==> config.mk <==
export PLATFORM = ihp-sg13g2
export DESIGN_NAME = gerencia_matriz_param
export DESIGN_NICKNAME = d
export VERILOG_FILES = /design/src/rtl/gerencia_matriz_param.sv
export SDC_FILE = /design/constraint.sdc
export NUM_CORES = 2
export LEC_CHECK = 0
export BUFFER_PORTS_ARGS = -buffer_cell sg13g2_buf_2
export CAP_MARGIN = 20
export CELL_PAD_IN_SITES_DETAIL_PLACEMENT = 0
export CELL_PAD_IN_SITES_GLOBAL_PLACEMENT = 1
export CORE_ASPECT_RATIO = 0.75
export CORE_MARGIN = 20
export CORE_UTILIZATION = 46
export DETAILED_ROUTE_END_ITERATION = 6
export GPL_ROUTABILITY_DRIVEN = 0
export PLACE_DENSITY = 0.82
export RECOVER_POWER = 100
export SLEW_MARGIN = 15
export SYNTH_ARGS = -nofsm -noshare
export SYNTH_HDL_FRONTEND = slang
export SYNTH_SLANG_ARGS = --single-unit
==> constraint.sdc <==
create_clock -name clk -period 15.17 [get_ports clk]
set_input_delay 1.517 -clock clk [delete_from_list [all_inputs] [get_ports clk]]
set_output_delay 1.517 -clock clk [all_outputs]
set_load 0.02 [all_outputs]
==> src/rtl/gerencia_matriz_param.sv <==
// gerencia_matriz_param: loads matrices A/B from RAM, writes ALU result back; GM_CLEAR_ON_START_EN zeroes A/B on a load start
module gerencia_matriz_param #(
  parameter int W = 9,
  parameter int DIM = 5,
  parameter int ADDR_W = 8,
  parameter int RD_LAT = 1
) (
  input  logic                    clk,
  input  logic                    reset,
  input  logic                    start,
  input  logic [1:0]              mode,
  input  logic [ADDR_W-1:0]       base_a,
  input  logic [ADDR_W-1:0]       base_b,
  input  logic [ADDR_W-1:0]       base_r,
  input  logic [W*DIM*DIM-1:0]    matriz_resultante,
  input  logic                    res_valid,
  output logic [ADDR_W-1:0]       mem_addr,
  output logic [W-1:0]            mem_wdata,
  output logic                    mem_we,
  input  logic [W-1:0]            mem_rdata,
  output logic [W*DIM*DIM-1:0]    matriz1,
  output logic [W*DIM*DIM-1:0]    matriz2,
  output logic                    load_done,
  output logic                    busy,
  output logic                    done
);
  localparam int E = DIM * DIM;
  localparam int CW = $clog2(2 * E + RD_LAT + 1);
  typedef enum logic [2:0] {IDLE, LOAD, WAIT_RES, STORE, DONE} state_t;
  state_t state;
  logic [1:0] mode_q;
  logic [ADDR_W-1:0] ba, bb, br;
  logic [CW-1:0] cnt, nxt, cap;
  logic [ADDR_W-1:0] nxt_addr;
  logic [W*E-1:0] res;
  assign nxt = cnt + CW'(1);
  assign cap = cnt - CW'(RD_LAT);
  assign nxt_addr = (nxt < CW'(E)) ? ba + ADDR_W'(nxt) : bb + ADDR_W'(nxt - CW'(E));
  // cnt indexes issued reads; the word issued RD_LAT cycles ago is captured at index cap
  always_ff @(posedge clk or posedge reset) begin
    if (reset) begin
      state <= IDLE;
      mode_q <= '0;
      ba <= '0;
      bb <= '0;
      br <= '0;
      cnt <= '0;
      res <= '0;
      mem_addr <= '0;
      mem_wdata <= '0;
      mem_we <= 1'b0;
      matriz1 <= '0;
      matriz2 <= '0;
      load_done <= 1'b0;
      busy <= 1'b0;
      done <= 1'b0;
    end else begin
      load_done <= 1'b0;
      done <= 1'b0;
      case (state)
        IDLE: if (start && !done) begin
          mode_q <= mode;
          ba <= base_a;
          bb <= base_b;
          br <= base_r;
          cnt <= '0;
          busy <= 1'b1;
          state <= (mode == 2'b01) ? WAIT_RES : LOAD;
          if (mode != 2'b01) begin
            mem_addr <= base_a;
`ifdef GM_CLEAR_ON_START_EN
            matriz1 <= '0;
            matriz2 <= '0;
`endif
          end
        end
        LOAD: begin
          cnt <= nxt;
          mem_addr <= (nxt < CW'(2 * E)) ? nxt_addr : '0;
          if (cnt >= CW'(RD_LAT)) begin
            if (cap < CW'(E)) matriz1[cap*W +: W] <= mem_rdata;
            else matriz2[(cap - CW'(E))*W +: W] <= mem_rdata;
          end
          if (cnt == CW'(2 * E + RD_LAT - 1)) begin
            load_done <= 1'b1;
            state <= (mode_q == 2'b10) ? WAIT_RES : DONE;
          end
        end
        WAIT_RES: if (res_valid) begin
          res <= matriz_resultante;
          cnt <= '0;
          mem_we <= 1'b1;
          mem_addr <= br;
          mem_wdata <= matriz_resultante[W-1:0];
          state <= STORE;
        end
        STORE: begin
          if (cnt == CW'(E - 1)) begin
            mem_we <= 1'b0;
            mem_addr <= '0;
            mem_wdata <= '0;
            state <= DONE;
          end else begin
            cnt <= nxt;
            mem_addr <= br + ADDR_W'(nxt);
            mem_wdata <= res[nxt*W +: W];
          end
        end
        DONE: begin
          done <= 1'b1;
          busy <= 1'b0;
          state <= IDLE;
        end
        default: state <= IDLE;
      endcase
    end
  end
endmodule

# After elaboration in Yosys (flattened, before gate mapping)
# Cells that the tools add are included.
# word_totals
ff_bits	731
out_inout_bits	471
wordCells	99
# op_classes
addsub	9
multipliers	3
order_cmp	4
n_eq_ne	15
shift	5
muxes	31
n_bitwise	1
n_reduce_logical	16
# op_table
op	n
$bwmux W225	2
$shift A9 B34 Y225 const A	2
$shiftx A9 B34 Y225	2
$shiftx A225 B11 Y9	1
$mux W8	6
$neg A10 Y34	1
$neg A32 Y34	1
$pmux W8 S4	1
$pmux W6 S4	1
$mul A6 B4 Y10 const B	2
$mux W6	3
$mux W9	2
$pmux W9 S2	1
$add A8 B6 Y8	2
$mux W3	5
$sub A6 B5 Y7 const B	2
$lt A6 B5 Y1 const B	2
$mul A7 B5 Y12 const B	1
$ne A2 B2 Y1 const B	6
$pmux W3 S4	1
$reduce_and A4 Y1	3
$reduce_and A3 Y1	3
$add A8 B8 Y8	1
$reduce_and A2 Y1	4
21 further kinds	29

# Longest topological paths before layout
# logic_depth
depth_word	6
depth_mapped	16
depth_no_buf	9

# Worst setup path before layout
# No wires, ideal clock.
# synth_timing
kind	input port to flip-flop
start	input port mem_rdata[8]
end	register matriz2[89]
arrival_time_ns	2.576
setup_slack_ns	12.466
cell_stages	10
path_buffers	3
cell_sequence	buf_1 > mux4_1 > mux2_2 > nand2_2 > o21ai_1 > buf_4 > and2_1 > buf_2 > nand2_1 > o21ai_1
# synth_via
elab_chain_len	2
# synth_rtl
item	line_no	text
start: declaration	20	input logic [W-1:0] mem_rdata,
$shiftx A9 B34 Y225	82	else matriz2[(cap - CW'(E))*W +: W] <= mem_rdata;
$bwmux W225	82	
end signal: indexed assignment	82	
end: declaration	22	output logic [W*DIM*DIM-1:0] matriz2,
# No other way between the ends.
# A chain may end at the register's enable or synchronous reset.

==> metrics <==
dpl hpwl 133200 um; worst min path class reg -> reg; Vias/cell between 6 and 7; Slowest-stage cell, CP buf_1; R2R Setup Slk between 10000 and 15000 ps; status finished with violations; initial core utilization 0.4688; Synth Warn # 1; P&R area growth vs syn 16.04%; CP Max Fanout 8; first-pass GRT wire length approximately 230000 um; crit path cell chain buf_1 -> inv_1 -> buf_1 -> buf_1 -> buf_1 -> buf_1 -> buf_1 -> buf_1 -> buf_1 -> buf_1; Hold EP matriz1[18]; min Tclk post-route approximately 3400 ps; cell mode on critical path buf_1; row count 83; sequential share of the synthesized area 0.5725; Final Setup Violations 0; CP top delay family buffers and inverters; vias around 25000; ys flop type dfrbpq_1; Mapped Area between 60000 and 70000 um2; Final ANT Viol Nets 0; Tap Cells 0; port bufs approximately 730; Mean Syn Cell Area 21.80 um2; die width between 400 and 500 um; Reg clk slew, reported paths 20 ps; Period Utilization, post-route 0.2227; Lkg Pwr 4295 nW; max-fanout violation count 1; clk root buf buf_16; Critical path buffers and inverters 10; nets@finish between 4000 and 5000; slowest stage delay, CP between 200 and 300 ps; Die ar. between 150000 and 200000 um2; Hold Crit Depth 2; final setup skew between 20 and 30 ps; worst hold start matriz1[18]; Final Max Slew Viols 0; GRT Total Usage 0.1214; crit end category asynchronous set/reset pin; clk buf depth 3; DRC errors left 0; reg2reg path depth 11; CTS tree built; hold_buf cts 0; Post-Syn Nets ~3100; GRT overflow 0; WHS roughly 280 ps; GR Metal3 Demand/Resource 0.2280; WP data arrival around 3600 ps; most frequent cells in the layout buf_1 (833), dfrbpq_1 (731), mux2_1 (610); CP startpoint kind input pin; FILL cells 7102; unrepaired setup endpoints after global routing false; Worst-Margin Slew 773.0 ps; r2r endpoint matriz2[141]; TNS Setup 0 ps; origin of the critical flop-to-flop path cnt[0]; worst-skew pair later-pin latency 370 ps; worst vdd ir 4.546 mV; io pins around 740; Die H around 360 um; vias in the first global route roughly 26000; Final Hold Viols 0; Metal3 Routed Length about 84000 um; fraction of layout cells with a size suffix above 1 0.1073; failing checks max-fanout violations; Metal4 usage 0; busiest grt layer Metal2; Diodes inserted 0; core area 133400 um2; WL Metal2 between 70000 and 80000 um; Unique masters post-synth 42; Max Fclk 296.0 MHz; Sinks on Clock Net 731; Pwr Density 89.09 nW/um2; maximum number of pins on one net before global-route repair 17; H-tree depth 4; grt Metal2 use 0.2596; total CTS buffers 109; 1st-pass router iterations 5; 1st-iter DRT viols around 1300; Metal4 wire len ~3100 um; Cells after Synth 2870; most common library cell in the layout ignoring fill and taps buf_1; CP Class in -> async; count of max-cap constraint violations 0; post-CTS setup buffer count 0; max_slew headroom 0.6917; wirelength, routed 163100 um; Synth Register Bits around 730; worst path required time ~15000 ps; initial antenna violation count 1; post_cts resized 0; routed len/inst around 43 um
==> layout make-up <==
type | instances | area [um2] | share of cell area
Timing Repair Buffer | 1092 | 8395 | 0.1157
Inverter | 45 | 250.4 | 0.003449
Sequential cell | 731 | 35810 | 0.4933
Clock buffer | 114 | 5171 | 0.07124
Multi-Input combinational cell | 1784 | 22960 | 0.3163
==> synthesized netlist by cell type, types with 57 or more instances <==
master	instances	area share
and2_1	65	0.0094
nand2_1	216	0.025
buf_1	101	0.012
mux2_1	610	0.18
a22oi_1	67	0.012
nand3_1	57	0.0083
o21ai_1	227	0.033
nor2_1	120	0.014
buf_4	67	0.016
buf_2	117	0.017
dfrbpq_1	731	0.57
a21oi_1	91	0.013
==> through the flow <==
stage            util  std cells  total power, mW  cell area, um2  worst slack, ps
5_1_grt        0.5440       3766            6.691           72590            11680
6_report       0.5440       3766            6.467           72590            11790
3_5_place_dp   0.5124       3652            4.831           68370            11420
4_1_cts        0.5512       3766            6.489           73540            11850
2_1_floorplan       -       2870            4.535           62560             1193
3_3_place_gp   0.5124       3652            4.818           68370            11470
==> routing by layer <==
metal | up-vias | share of wire
Metal1 | 12380 | -
Metal2 | 12020 | 0.47
Metal3 | 532 | 0.51
Metal4 | 16 | 0.019
Metal5 | - | 0.00061
==> power breakdown <==
part	switching [mW]	internal (mW)	total [mW]
Combinational	0.843	0.634	1.48
Sequential	0.180	3.15	3.33
Clock	0.568	1.09	1.66
Total	1.59	4.87	6.47
==> cells by family (layout without fill, tap and decap cells) <==
logic type,Yosys count,after routing,share of synthesized area
xor+xnor,39,39,0.009050
simple gates,639,639,0.08600
mux,647,647,0.1992
flops,731,731,0.5725
compound gates,459,459,0.07410
buf+inv,355,1251,0.05917
==> tightest hold or removal path, stage by stage (launching register included) <==
cell	delay, ps
dfrbpq_1	170
nand2_1	40
o21ai_1	40
==> how the worst max path moves through the flow <==
stage           from      endpoint  depth (start not counted)
2_1_floorplan  reset         ba[0]                          1
3_3_place_gp   reset  matriz1[176]                         10
3_5_place_dp   reset  matriz1[176]                         10
4_1_cts        reset  matriz1[177]                         10
5_1_grt        reset  matriz1[176]                         10
6_report       reset  matriz1[218]                         10
==> state kept, by name, indices dropped and copies added, names as in the netlist <==
signal     cells
matriz1      225
matriz2      225
res          225
mem_wdata      9
ba             8
bb             8
br             8
mem_addr       8
cnt            6
state          3
mode_q         2
busy           1
done           1
load_done      1
mem_we         1
Power figures use the tool's default switching activity.
